===== src/rtl/femto_ahbl_pkg.sv =====
// Shared encodings for the femto AHB-lite responders: HSIZE codes and the
// SRAM responder state values.
package femto_ahbl_pkg;

    localparam logic [1:0] HSIZE_B = 2'd0;
    localparam logic [1:0] HSIZE_H = 2'd1;
    localparam logic [1:0] HSIZE_W = 2'd2;

    // State values are plain constants so older tools can consume the package.
    typedef logic [2:0] ahbl_slv_st_e;

    localparam ahbl_slv_st_e ST_IDLE    = 3'd0;
    localparam ahbl_slv_st_e ST_WR      = 3'd1;
    localparam ahbl_slv_st_e ST_RD_REQ  = 3'd2;
    localparam ahbl_slv_st_e ST_RD_WAIT = 3'd3;
    localparam ahbl_slv_st_e ST_RD_DATA = 3'd4;
    localparam ahbl_slv_st_e ST_ERR1    = 3'd5;
    localparam ahbl_slv_st_e ST_ERR2    = 3'd6;

endpackage


===== src/rtl/ahbl_addr_chk.sv =====
// Address-phase checker: flags transfers this responder must reject
// (illegal size, misalignment, outside the address window) and derives the
// byte-lane mask of the addressed bytes within the 32-bit word.
module ahbl_addr_chk #(
    parameter int          AW        = 10,
    parameter logic [31:0] BASE_ADDR = 32'h2000_0000
) (
    input  logic [31:0] haddr,
    input  logic [1:0]  hsize,
    output logic        fault,
    output logic [3:0]  lane_mask
);
    import femto_ahbl_pkg::*;

    logic bad_shape;
    logic out_win;
    logic unused_mid_bits;

    // Word-offset bits only select the SRAM row; they never make a transfer illegal.
    assign unused_mid_bits = ^haddr[AW+1:2];

    // Size decode: lane mask plus alignment / illegal-size detection.
    always_comb begin
        bad_shape = 1'b0;
        lane_mask = 4'b0000;
        case (hsize)
            HSIZE_B: lane_mask = 4'b0001 << haddr[1:0];
            HSIZE_H: begin
                lane_mask = 4'b0011 << {haddr[1], 1'b0};
                bad_shape = haddr[0];
            end
            HSIZE_W: begin
                lane_mask = 4'b1111;
                bad_shape = (haddr[1:0] != 2'b00);
            end
            default: bad_shape = 1'b1;
        endcase
    end

    assign out_win = (haddr[31:AW+2] != BASE_ADDR[31:AW+2]);
    assign fault   = bad_shape | out_win;

endmodule


===== src/rtl/ahbl_sram_slv.sv =====
// AHB-lite responder in front of a single-port synchronous SRAM.
// Writes complete with zero wait states; reads take 2+WAIT data-phase
// cycles; rejected transfers get the two-cycle ERROR response.
module ahbl_sram_slv #(
    parameter int          AW        = 10,
    parameter logic [31:0] BASE_ADDR = 32'h2000_0000,
    parameter int          WAIT      = 0
) (
    input  logic          clk,
    input  logic          rstn,
    input  logic          hsel,
    input  logic [31:0]   haddr,
    input  logic          hprot,
    input  logic [1:0]    hsize,
    input  logic          hwrite,
    input  logic          htrans,
    input  logic [31:0]   hwdata,
    output logic [31:0]   hrdata,
    output logic          hresp,
    output logic          hready,
    output logic          sram_ce,
    output logic          sram_we,
    output logic [3:0]    sram_be,
    output logic [AW-1:0] sram_addr,
    output logic [31:0]   sram_wdata,
    input  logic [31:0]   sram_rdata
);
    import femto_ahbl_pkg::*;

    ahbl_slv_st_e  state_q, state_d;
    logic [AW-1:0] addr_q, addr_d;
    logic [3:0]    mask_q, mask_d;

    logic          accept;
    logic          fault;
    logic [3:0]    lane_mask;
    logic          cnt_zero;
    logic          unused_hprot;

    // Data and instruction fetches are treated identically.
    assign unused_hprot = hprot;

    ahbl_addr_chk #(
        .AW        (AW),
        .BASE_ADDR (BASE_ADDR)
    ) u_addr_chk (
        .haddr     (haddr),
        .hsize     (hsize),
        .fault     (fault),
        .lane_mask (lane_mask)
    );

    // hready depends only on state_q, so this has no combinational loop.
    assign accept = hsel & htrans & hready;

    // First data-phase state of a freshly accepted transfer.
    function automatic ahbl_slv_st_e accept_dest(input logic flt, input logic wr);
        if (flt)
            return ST_ERR1;
        else if (wr)
            return ST_WR;
        else
            return ST_RD_REQ;
    endfunction

    // Next-state and address-phase capture.
    always_comb begin
        state_d = state_q;
        addr_d  = addr_q;
        mask_d  = mask_q;
        if (accept) begin
            addr_d = haddr[AW+1:2];
            mask_d = lane_mask;
        end
        case (state_q)
            ST_IDLE, ST_WR, ST_RD_DATA, ST_ERR2:
                state_d = accept ? accept_dest(fault, hwrite) : ST_IDLE;
            ST_RD_REQ:
                state_d = (WAIT > 0) ? ST_RD_WAIT : ST_RD_DATA;
            ST_RD_WAIT:
                if (cnt_zero) state_d = ST_RD_DATA;
            ST_ERR1:
                state_d = ST_ERR2;
            default:
                state_d = ST_IDLE;
        endcase
    end

    // Bus response and SRAM strobes are pure decodes of the current state.
    always_comb begin
        hready     = 1'b1;
        hresp      = 1'b0;
        hrdata     = 32'h0;
        sram_ce    = 1'b0;
        sram_we    = 1'b0;
        sram_be    = 4'b0000;
        sram_wdata = 32'h0;
        case (state_q)
            ST_WR: begin
                sram_ce    = 1'b1;
                sram_we    = 1'b1;
                sram_be    = mask_q;
                sram_wdata = hwdata;
            end
            ST_RD_REQ: begin
                hready  = 1'b0;
                sram_ce = 1'b1;
                sram_be = mask_q;
            end
            ST_RD_WAIT: hready = 1'b0;
            ST_RD_DATA: hrdata = sram_rdata;
            ST_ERR1: begin
                hready = 1'b0;
                hresp  = 1'b1;
            end
            ST_ERR2: hresp = 1'b1;
            default: ;
        endcase
    end

    assign sram_addr = addr_q;

    // Control state: cleared asynchronously so an in-flight access is dropped at once.
    always_ff @(posedge clk or negedge rstn) begin
        if (!rstn)
            state_q <= ST_IDLE;
        else
            state_q <= state_d;
    end

    // Latched transfer attributes; only meaningful after an accept, so no reset.
    always_ff @(posedge clk) begin
        addr_q <= addr_d;
        mask_q <= mask_d;
    end

    generate
        if (WAIT > 0) begin : g_wait
            localparam int CW = $clog2(WAIT + 1);
            localparam logic [CW-1:0] WAIT_LD = CW'(WAIT - 1);

            logic [CW-1:0] cnt_q, cnt_d;

            // Wait-state counter: loaded while the read strobe is out, counts down in RD_WAIT.
            always_comb begin
                cnt_d = cnt_q;
                if (state_q == ST_RD_REQ)
                    cnt_d = WAIT_LD;
                else if ((state_q == ST_RD_WAIT) && (cnt_q != '0))
                    cnt_d = cnt_q - CW'(1);
            end

            // Counter register.
            always_ff @(posedge clk or negedge rstn) begin
                if (!rstn)
                    cnt_q <= '0;
                else
                    cnt_q <= cnt_d;
            end

            assign cnt_zero = (cnt_q == '0);
        end else begin : g_nowait
            assign cnt_zero = 1'b1;
        end
    endgenerate

endmodule


===== config.mk =====
export PLATFORM = asap7
export DESIGN_NAME = ahbl_sram_slv
export DESIGN_NICKNAME = d
export VERILOG_FILES = /design/src/rtl/femto_ahbl_pkg.sv /design/src/rtl/ahbl_addr_chk.sv /design/src/rtl/ahbl_sram_slv.sv
export SDC_FILE = /design/constraint.sdc
export NUM_CORES = 1
export LEC_CHECK = 0
export ABC_AREA = 1
export BUFFER_PORTS_ARGS = -buffer_cell BUFx4_ASAP7_75t_R
export CAP_MARGIN = 15
export CORE_MARGIN = 0.5
export CORE_UTILIZATION = 36
export CORNER = BC
export DETAILED_ROUTE_END_ITERATION = 7
export GPL_TIMING_DRIVEN = 1
export PLACE_DENSITY = 0.82
export REMOVE_ABC_BUFFERS = 1
export SKIP_CTS_REPAIR_TIMING = 1
export SYNTH_ARGS = -nofsm -noshare
export SYNTH_HDL_FRONTEND = slang
export SYNTH_SLANG_ARGS = --single-unit

===== constraint.sdc =====
# times in ps, capacitances in fF
create_clock -name clk -period 210 [get_ports clk]
set_input_delay 21 -clock clk [delete_from_list [all_inputs] [get_ports clk]]
set_output_delay 21 -clock clk [all_outputs]
set_load 2 [all_outputs]

==> impl_metrics.env, run 1 <==
export IMPL_timing_critical_path_required_ps=189
export IMPL_numPlacedInstances=430
export IMPL_grt_overflow_total=0
export IMPL_area_growth_syn_to_layout_pct=99.2
export IMPL_gr_usage_all_layers=0.103
export IMPL_m3RoutedLength_um=264
export IMPL_routabilityCongestion=0.564
export IMPL_worst_endpoint_arrival_ps=183
export IMPL_layout_worst_path_cycle_share=0.973
export IMPL_ys_warnings_count=1
export IMPL_period_needed_ps=204
export IMPL_fin_cells=438
export IMPL_wl_m4_um=71
export IMPL_fin_hold_ws_ps=5.05
export IMPL_htreeDepth=1
export IMPL_initial_utilization=0.365
export IMPL_synth_yosys_seq_area_share=0.250
export IMPL_routed_top_layer="M5"
export IMPL_post_synth_top_area_fraction=0.306
export IMPL_wl_per_cell_um=1.42
export IMPL_irDropWorstVdd_mv=3.64
export IMPL_timing_setup_tns_ps=0
export IMPL_antennaDiodeCount=0
export IMPL_final_layout_size_suffix_gt1_frac=0.751
export IMPL_place_detailed_hpwl_um=554
export IMPL_holdCritPathClass="primary input to flop"
export IMPL_wirelength_m2_um=222
export IMPL_clkTransAtPathRegs_ps=25
export IMPL_final_core_utilization=0.727
export IMPL_share_clk_of_total_power=0.167
export IMPL_drc_errors=0
export IMPL_power_frac_comb=0.542
export IMPL_post_synth_inst_count=194
export IMPL_setup_violations_final=0
export IMPL_seq_power_share=0.291
export IMPL_timing_worst_setup_path_type="flop to primary output"
export IMPL_switchingPower_uw=161
export IMPL_tritoncts="built"
export IMPL_switching_share=0.293
export IMPL_timing_critical_path_fanout_max=32
export IMPL_r2r_worst_path_cells=6
export IMPL_drtAntennaViolNets=0
export IMPL_timing_max_cap_violations=0
export IMPL_synth_seq_cells=17
export IMPL_ioPinCount=186
export IMPL_drtIter0Drc=23
export IMPL_power_report_internal_total_uw=389
export IMPL_fillCellCount=328
export IMPL_power_density_cell_area_nw_per_um2=13200
export IMPL_ys_top_cells_by_area="AND2x2, DFFHQNx1, NOR2x1"
export IMPL_portBuffers=184
export IMPL_floorplan_die_width_um=8.61
export IMPL_maxClockFrequency_mhz=4890
export IMPL_timing_worst_slew_pin_value_ps=88.9
export IMPL_vias=2257
export IMPL_core_box_area_um2=57.2
export IMPL_avgViaCountPerCell=5.15
export IMPL_die_area_um2=74.2
export IMPL_clkLatencyLatePin_ps=32
export IMPL_timing_clock_skew_ps=1.15
export IMPL_postSynthAreaPerCell_um2=0.108
export IMPL_clockBufferDepth=2
export IMPL_numCtsBuffers=3
export IMPL_critical_path_endpoint_type="primary output"
export IMPL_detailedRoute_firstPassIterationCount=2
export IMPL_grt_max_degree=34
export IMPL_finalNetCount=487
export IMPL_tritoncts_num_sinks=17
export IMPL_std_cell_rows=28
export IMPL_syn_area_um2=20.9
export IMPL_power_total_uw=550
export IMPL_timing_max_slew_rel_slack=0.722
export IMPL_hold_viol_final=0
export IMPL_report_final_slew_viol_count=0
export IMPL_leakagePower_uw=0.0295
export IMPL_yosysTopAreaCell="AND2x2"
export IMPL_first_global_vias=2233
export IMPL_hold_depth=2
export IMPL_fp_dieH_um=8.61
export IMPL_cp_start_kind="flop"
export IMPL_clock_tree_root_cell="BUFx2"
export IMPL_routed_wl_um=622
export IMPL_grt_pass1_wl_um=984
export IMPL_run_status="completed"
export IMPL_synth_unique_cells=21
## area by class of cell
| cell class | count | area (um2) | share of cell area |
|---|---|---|---|
| Timing Repair Buffer | 190 | 19.4 | 0.466 |
| Multi-Input combinational cell | 144 | 13.7 | 0.329 |
| Sequential cell | 17 | 5.22 | 0.126 |
| Tap cell | 56 | 1.63 | 0.0393 |
| Inverter | 24 | 1.08 | 0.0260 |
| Clock buffer | 4 | 0.452 | 0.0109 |
| Tie cell | 3 | 0.131 | 0.00316 |
## power by group through the flow
stage          Clock, uW  Sequential, uW  Combinational [uW]
2_1_floorplan          0             163                 138
3_3_place_gp           0             164                 294
3_5_place_dp           0             165                 296
4_1_cts             92.6             160                 296
5_1_grt             97.7             162                 309
6_report            91.9             160                 298
## metal layers
metal | vias to the layer above | global-route usage
M1 | 951 | -
M5 | 0 | 0.0598
M7 | - | 0
M6 | 0 | 0
M2 | 1000 | 0.220
M4 | 103 | 0.0407
M3 | 203 | 0.185
## cells in the mapped netlist, drive strengths merged
| cell type | n |
|---|---|
| XNOR2 | 2 |
| NAND3 | 3 |
| DFFHQN | 14 |
| NOR2 | 30 |
| DFFASRHQN | 3 |
| NAND2 | 7 |
| AOI21 | 2 |
| AND2 | 73 |
| OAI21 | 6 |
| TIEHI | 1 |
| AND3 | 3 |
| OR2 | 1 |
| BUF | 8 |
| AO21 | 17 |
| INV | 24 |
## flip-flops by register name, summed over array words and instances, names as in the netlist
signal     count
sram_addr     10
mask_q         4
state_q        3
## worst paths after layout
| kind | from | endpoint | slack, ps |
|---|---|---|---|
| max in group asynchronous | rstn | state_q[0]$_DFF_PN0_ | 192 |
| worst min register to register | mask_q[1]$_SDFFCE_PN0P_ | mask_q[1]$_SDFFCE_PN0P_ | 52 |
| worst max-delay path | state_q[2]$_DFF_PN0_ | hrdata[8] | 6 |
| min in group asynchronous | rstn | state_q[1]$_DFF_PN0_ | 6 |
| worst max register to register | state_q[2]$_DFF_PN0_ | sram_addr[3]$_DFFE_PP_ | 32 |
| worst min-delay path | haddr[11] | sram_addr[9]$_DFFE_PP_ | 5 |
## logic make-up (layout without fill, tap and decap cells)
group	count (synthesis)	after routing	share of synthesized area
other	1	3	0.00210
XOR/XNOR	2	2	0.0154
flip-flops	17	17	0.250
AND/OR/NAND/NOR	117	117	0.514
buffers and inverters	32	218	0.0922
AO/OA/AOI/OAI	25	25	0.126
## critical path: stages (launching register included)
cell,delay (ps)
DFFASRHQNx1,54
INVx3,14
AND3x1,21
BUFx6f,21
AND2x2,17
BUFx4,18
## through the flow
step,setup slack (ps),instance area (um2)
floorplan,34.6,20.1
global placement,32.6,40.7
detailed placement,30.3,40.7
CTS,-1.82,41.1
global route,-0.393,41.6
finish,5.70,41.6
## placed cells by master (no fill, tap or decap)
cell type    count
AND2x2          73
INVx1           23
NAND3x2          1
AOI21x1          2
OAI21x1          6
OR2x6            1
NOR2x1          29
BUFx5            1
BUFx12           1
BUFx6f           1
AND3x1           3
BUFx4          184
INVx3            1
DFFASRHQNx1      3
BUFx3            2
TIEHIx1          3
NAND3x1          2
AO21x2          14
XNOR2x2          2
NOR2x2           1
AO21x1           3
NAND2x1          7
DFFHQNx1        14
BUFx2            5
(Power assumes the default switching activity.)
==> run 2: changes to the inputs <==
- CORE_UTILIZATION: 36 -> 39
- HOLD_SLACK_MARGIN: not set -> 3.0
- PLACE_DENSITY: 0.82 -> 0.83
- SYNTH_HIERARCHICAL: not set -> 1
- SYNTH_MINIMUM_KEEP_SIZE: not set -> 0
==> run 2 against run 1 <==
- non-clock buffer count increased by 9
- final area rose by 7.8%
- register-to-register slack improved by 9 ps
- clock skew is 0.39 ps higher
- worst hold slack worse by 0.96 ps
- worst setup slack worse by 1.6 ps
- die area is 5.3% higher
- fmax decreased by 0.76%
- via count grew 14%
- global-route usage is 0.36 points higher
- critical endpoint is now sram_wdata[25]
- largest cell class unchanged
- highest routed layer unchanged
==> impl_metrics.env, run 2 <==
export IMPL_run_status="completed"
export IMPL_m3RoutedLength_um=313
export IMPL_synth_yosys_seq_area_share=0.218
export IMPL_layout_cells_most_common="BUFx4"
export IMPL_post_synth_inst_count=220
export IMPL_synth_most_common_cell="NAND2x1"
export IMPL_clkLatencyLatePin_ps=32
export IMPL_synth_fa_ha_area_frac=0
export IMPL_timing_max_slew_rel_slack=0.794
export IMPL_hold_end="sram_addr[4]$_DFFE_PP_"
export IMPL_numPlacedInstances=452
export IMPL_wl_m4_um=102
export IMPL_min_delay_start="haddr[6]"
export IMPL_drtAntennaViolNets=0
export IMPL_timing_clock_skew_ps=1.54
export IMPL_critical_path_endpoint_type="primary output"
export IMPL_final_layout_size_suffix_gt1_frac=0.624
export IMPL_htreeDepth=1
export IMPL_grt_pass1_wl_um=1080
export IMPL_routed_wl_um=703
export IMPL_layout_area_seq_um2=5.22
export IMPL_hold_depth=3
export IMPL_ys_warnings_count=33
export IMPL_synthFlopType="DFFHQNx1"
export IMPL_ioPinCount=186
export IMPL_clkTransAtPathRegs_ps=22
export IMPL_most_common_layout_cells="BUFx4, NAND2x1, AND2x2"
export IMPL_r2r_setup_slack_ps=41
export IMPL_place_detailed_hpwl_um=588
export IMPL_area_growth_syn_to_layout_pct=87.0
export IMPL_timing_critical_path_required_ps=189
export IMPL_floorplan_die_width_um=8.84
export IMPL_clockBufferDepth=2
export IMPL_synth_top_cells_by_count="NAND2x1, AND2x2, AND4x1"
export IMPL_ys_top_cells_by_area="DFFHQNx1, NAND2x1, AND4x1"
export IMPL_avgViaCountPerCell=5.53
export IMPL_stdcell_area_um2=44.8
export IMPL_routed_top_layer="M5"
export IMPL_worst_endpoint_arrival_ps=185
export IMPL_yosysTopAreaCell="DFFHQNx1"
export IMPL_gr_usage_all_layers=0.106
export IMPL_power_density_cell_area_nw_per_um2=12500
export IMPL_post_place_ws_ps=27.9
export IMPL_core_box_area_um2=58.8
export IMPL_synthArstFlopShare=0.176
export IMPL_irDropWorstVdd_mv=4.32
export IMPL_post_synth_top_area_fraction=0.170
export IMPL_fillCellCount=326
export IMPL_synth_xor_area_frac=0.00670
export IMPL_layout_worst_path_cycle_share=0.980
export IMPL_timing_critical_path_fanout_max=8
export IMPL_fin_cells=466
export IMPL_initial_utilization=0.407
export IMPL_timing_max_cap_violations=0
export IMPL_antennaDiodeCount=0
export IMPL_multi_input_comb_area_um2=15.9
export IMPL_report_final_slew_viol_count=0
export IMPL_first_global_vias=2436
export IMPL_timing_setup_tns_ps=0
export IMPL_tritoncts_num_sinks=17
export IMPL_finalNetCount=515
export IMPL_routabilityCongestion=0.534
export IMPL_std_cell_rows=28
export IMPL_wirelength_m2_um=233
export IMPL_grt_overflow_total=0
export IMPL_fin_ws_ps=4.13
export IMPL_r2r_worst_path_cells=7
export IMPL_leakagePower_uw=0.0311
export IMPL_holdCritPathClass="primary input to flop"
export IMPL_maxClockFrequency_mhz=4860
export IMPL_wl_per_cell_um=1.51
export IMPL_drc_errors=0
export IMPL_timing_worst_slew_pin_value_ps=66.0
export IMPL_detailedRoute_firstPassIterationCount=3
export IMPL_synth_seq_cells=17
export IMPL_regToRegStartpoint="state_q[2]$_DFF_PN0_"
export IMPL_final_core_utilization=0.762
export IMPL_combinational_family_with_the_most_area_after_synthesis="simple AND/OR/NAND/NOR gates"
export IMPL_timing_worst_setup_path_type="flop to primary output"
export IMPL_synth_simple_area_share=0.541
export IMPL_syn_area_um2=24.0
export IMPL_numCtsBuffers=3
export IMPL_synth_unique_cells=26
export IMPL_synth_compound_gate_area_share=0.114
export IMPL_cp_start_kind="flop"
export IMPL_period_needed_ps=206
export IMPL_die_area_um2=78.1
export IMPL_postSynthAreaPerCell_um2=0.109
export IMPL_placement_cell_area_um2=43.5
export IMPL_portBuffers=184
export IMPL_tritoncts="built"
export IMPL_fp_dieH_um=8.84
export IMPL_grt_max_degree=36
export IMPL_hold_viol_final=0
export IMPL_regToRegEndpoint="sram_addr[5]$_DFFE_PP_"
export IMPL_vias=2577
export IMPL_clock_tree_root_cell="BUFx2"
export IMPL_drtIter0Drc=34
export IMPL_setup_violations_final=0
export IMPL_largest_register_ff_count=10
-- run 2: changes by cell type after synthesis, sizes merged, moves of 3 or more --
cell | before | now
AND2 | 73 | 36
NAND2 | 7 | 43
AND4 | 0 | 32
AO21 | 17 | 2
OAI21 | 6 | 20
BUF | 8 | 18
NOR2 | 30 | 21
AND3 | 3 | 0
NAND3 | 3 | 0
NOR3 | 0 | 3
-- run 2: critical path, cell delays in order (launching register included) --
cell and delay, ps:
DFFASRHQNx1 56, INVx4 8, OR3x2 37, INVx3 16, AND2x2 16, BUFx4 18
-- run 2: cell families (layout without fill, tap and decap cells) --
family	after synthesis	after routing
AND/OR/NAND/NOR	137	137
AO/OA/AOI/OAI	24	24
buffers and inverters	40	228
XOR/XNOR	1	1
other	1	3
flip-flops	17	17
-- run 2: how the worst max path moves through the flow --
stage          slack, ps             endpoint                 start
2_1_floorplan        -38  mask_q[0]$_DFFE_PP_  state_q[0]$_DFF_PN0_
3_3_place_gp          29       sram_wdata[16]  state_q[1]$_DFF_PN0_
3_5_place_dp          28       sram_wdata[13]  state_q[1]$_DFF_PN0_
4_1_cts              -11       sram_wdata[13]  state_q[1]$_DFF_PN0_
5_1_grt               -1        sram_wdata[0]  state_q[1]$_DFF_PN0_
6_report               4       sram_wdata[25]  state_q[1]$_DFF_PN0_
-- run 2: per-stage QoR --
stage | hold slack, ps | total power, uW
floorplan | 4.10 | 304
global placement | 18.9 | 468
detailed placement | 19.0 | 471
CTS | -18.3 | 559
global route | 3.22 | 579
finish | 4.09 | 562
-- run 2: layout make-up --
cell class	count	share of cell area
repair buffers	199	0.448
multi-input cells	162	0.355
flip-flops and latches	17	0.117
well taps	56	0.0365
inverters	22	0.0254
clock buffers	4	0.0101
repair inverters	3	0.00488
tie cells	3	0.00293
-- run 2: routing by layer --
layer  track usage  vias up
M6               0        0
M5          0.0379        0
M3           0.207      219
M4          0.0427       88
M1               -     1087
M2           0.228     1183
M7               0        -
-- run 2: power by group --
group          internal (uW)  switching, uW  total, uW
Combinational            182            137        318
Clock                   51.4           39.0       90.4
Sequential               143           9.60        153
Total                    377            185        562
==> run 3: changes to the inputs <==
- BUFFER_PORTS_ARGS: -buffer_cell BUFx4_ASAP7_75t_R -> not set
- CORE_ASPECT_RATIO: not set -> 0.6
- CORE_UTILIZATION: 39 -> 30
- DONT_BUFFER_PORTS: not set -> 1
- PLACE_DENSITY: 0.83 -> 0.46
==> run 3 against run 2 <==
- flip-flop and latch count did not move
- power fell by 21%
- clock power rose by 18%
- sequential power barely moved
- critical path type unchanged
- largest power group unchanged
==> impl_metrics.env, run 3 (synthesis results as in run 2) <==
export IMPL_rsz0062_at_grt="yes"
export IMPL_power_density_cell_area_nw_per_um2=16000
export IMPL_timing_max_slew_rel_slack=0.786
export IMPL_clkTransAtPathRegs_ps=16
export IMPL_irDropWorstVdd_mv=3.15
export IMPL_core_box_area_um2=77.3
export IMPL_placement_cell_area_um2=24.7
export IMPL_stdcell_area_um2=27.7
export IMPL_tritoncts_num_sinks=17
export IMPL_drtIter0Drc=16
export IMPL_ioPinCount=186
export IMPL_hold_viol_final=0
export IMPL_gr_usage_all_layers=0.0599
export IMPL_timing_max_cap_violations=0
export IMPL_avgViaCountPerCell=6.68
export IMPL_place_detailed_hpwl_um=440
export IMPL_holdCritPathClass="primary input to flop"
export IMPL_maxClockFrequency_mhz=4890
export IMPL_die_area_um2=99.3
export IMPL_largest_register_ff_count=10
export IMPL_grt_pass1_wl_um=744
export IMPL_period_needed_ps=205
export IMPL_routabilityCongestion=0.517
export IMPL_timing_clock_skew_ps=0.780
export IMPL_run_status="completed"
export IMPL_timing_critical_path_fanout_max=35
export IMPL_timing_critical_path_required_ps=189
export IMPL_antennaDiodeCount=0
export IMPL_initial_utilization=0.310
export IMPL_routed_wl_um=551
export IMPL_leakagePower_uw=0.0179
export IMPL_std_cell_rows=25
export IMPL_clock_tree_root_cell="BUFx4"
export IMPL_fin_hold_ws_ps=3.53
export IMPL_portBuffers=0
export IMPL_worst_endpoint_arrival_ps=184
export IMPL_fp_dieH_um=7.92
export IMPL_finalNetCount=354
export IMPL_first_global_vias=1720
export IMPL_tritoncts="built"
export IMPL_layout_cells_most_common="NAND2x1"
export IMPL_most_common_layout_cells="NAND2x1, AND2x2, AND4x1"
export IMPL_cpPeakStageDelay_ps=53
export IMPL_timing_setup_tns_ps=0
export IMPL_numCtsBuffers=3
export IMPL_area_growth_syn_to_layout_pct=15.7
export IMPL_report_final_slew_viol_count=0
export IMPL_detailedRoute_firstPassIterationCount=2
export IMPL_clkLatencyLatePin_ps=37
export IMPL_vias=1998
export IMPL_final_layout_size_suffix_gt1_frac=0.378
export IMPL_floorplan_die_width_um=12.5
export IMPL_clockBufferDepth=2
export IMPL_htreeDepth=1
export IMPL_path_cells="BUFx10 -> XOR2x2 -> NAND2x2 -> NOR2x1"
export IMPL_grt_max_degree=36
export IMPL_final_core_utilization=0.359
export IMPL_wl_per_cell_um=1.84
export IMPL_timing_worst_setup_path_type="flop to primary output"
export IMPL_power_total_uw=442
export IMPL_timing_worst_slew_pin_value_ps=68.5
export IMPL_critical_path_endpoint_type="primary output"
export IMPL_grt_overflow_total=0
export IMPL_drtAntennaViolNets=0
export IMPL_critical_path_slowest_cell="DFFASRHQNx1"
export IMPL_layout_worst_path_cycle_share=0.975
export IMPL_cp_start_kind="flop"
export IMPL_setup_violations_final=0
export IMPL_drc_errors=0
run 3: cell types whose count changed in the layout (fill, tap and decap cells not counted), sizes merged:
cell	delta
BUF	-158
INV	-3
run 3: report_power, final:
part           switching (uW)  total (uW)  internal (uW)
Combinational             113         181           68.8
Sequential               9.72         154            144
Clock                    40.9         107           66.2
Total                     163         442            279
run 3: final cells by class:
| cell class | instances | area (um2) |
|---|---|---|
| Tap cell | 50 | 1.46 |
| Sequential cell | 17 | 5.22 |
| Multi-Input combinational cell | 162 | 15.9 |
| Timing Repair Buffer | 41 | 3.34 |
| Inverter | 22 | 1.12 |
| Clock buffer | 4 | 0.539 |
| Tie cell | 3 | 0.131 |
| Fill cell | 387 | 49.6 |
run 3: routing by layer:
metal / up-vias / track usage / routed length, um
M1: 765 / - / -
M2: 888 / 0.116 / 173
M3: 243 / 0.104 / 215
M4: 102 / 0.0529 / 110
M5: 0 / 0.0215 / 51
M6: 0 / 0 / 0
M7: - / 0 / 0
run 3: final timing paths:
kind                       depth (start not counted)                  from  slack (ps)                     end
max                                                4  state_q[1]$_DFF_PN0_           5              sram_be[0]
min                                                4              hsize[1]           4     mask_q[2]$_DFFE_PP_
max reg2reg                                        7  state_q[1]$_DFF_PN0_          31  sram_addr[8]$_DFFE_PP_
min reg2reg                                        3   mask_q[2]$_DFFE_PP_          46     mask_q[2]$_DFFE_PP_
max in group asynchronous                          4                  rstn         188    state_q[1]$_DFF_PN0_
min in group asynchronous                          4                  rstn          10    state_q[2]$_DFF_PN0_
run 3: metrics by stage:
stage,instances,setup WS [ps]
2_1_floorplan,204,-37.6
3_3_place_gp,263,37.1
3_5_place_dp,263,37.2
4_1_cts,267,-3.38
5_1_grt,299,-1.21
6_report,299,5.31
run 3: worst max-delay path, delay by kind of cell (launching register included):
kind	cells	cell delay (ps)
flip-flops	1	53
XOR/XNOR	1	31
AND/OR/NAND/NOR	2	27
buffers and inverters	1	29
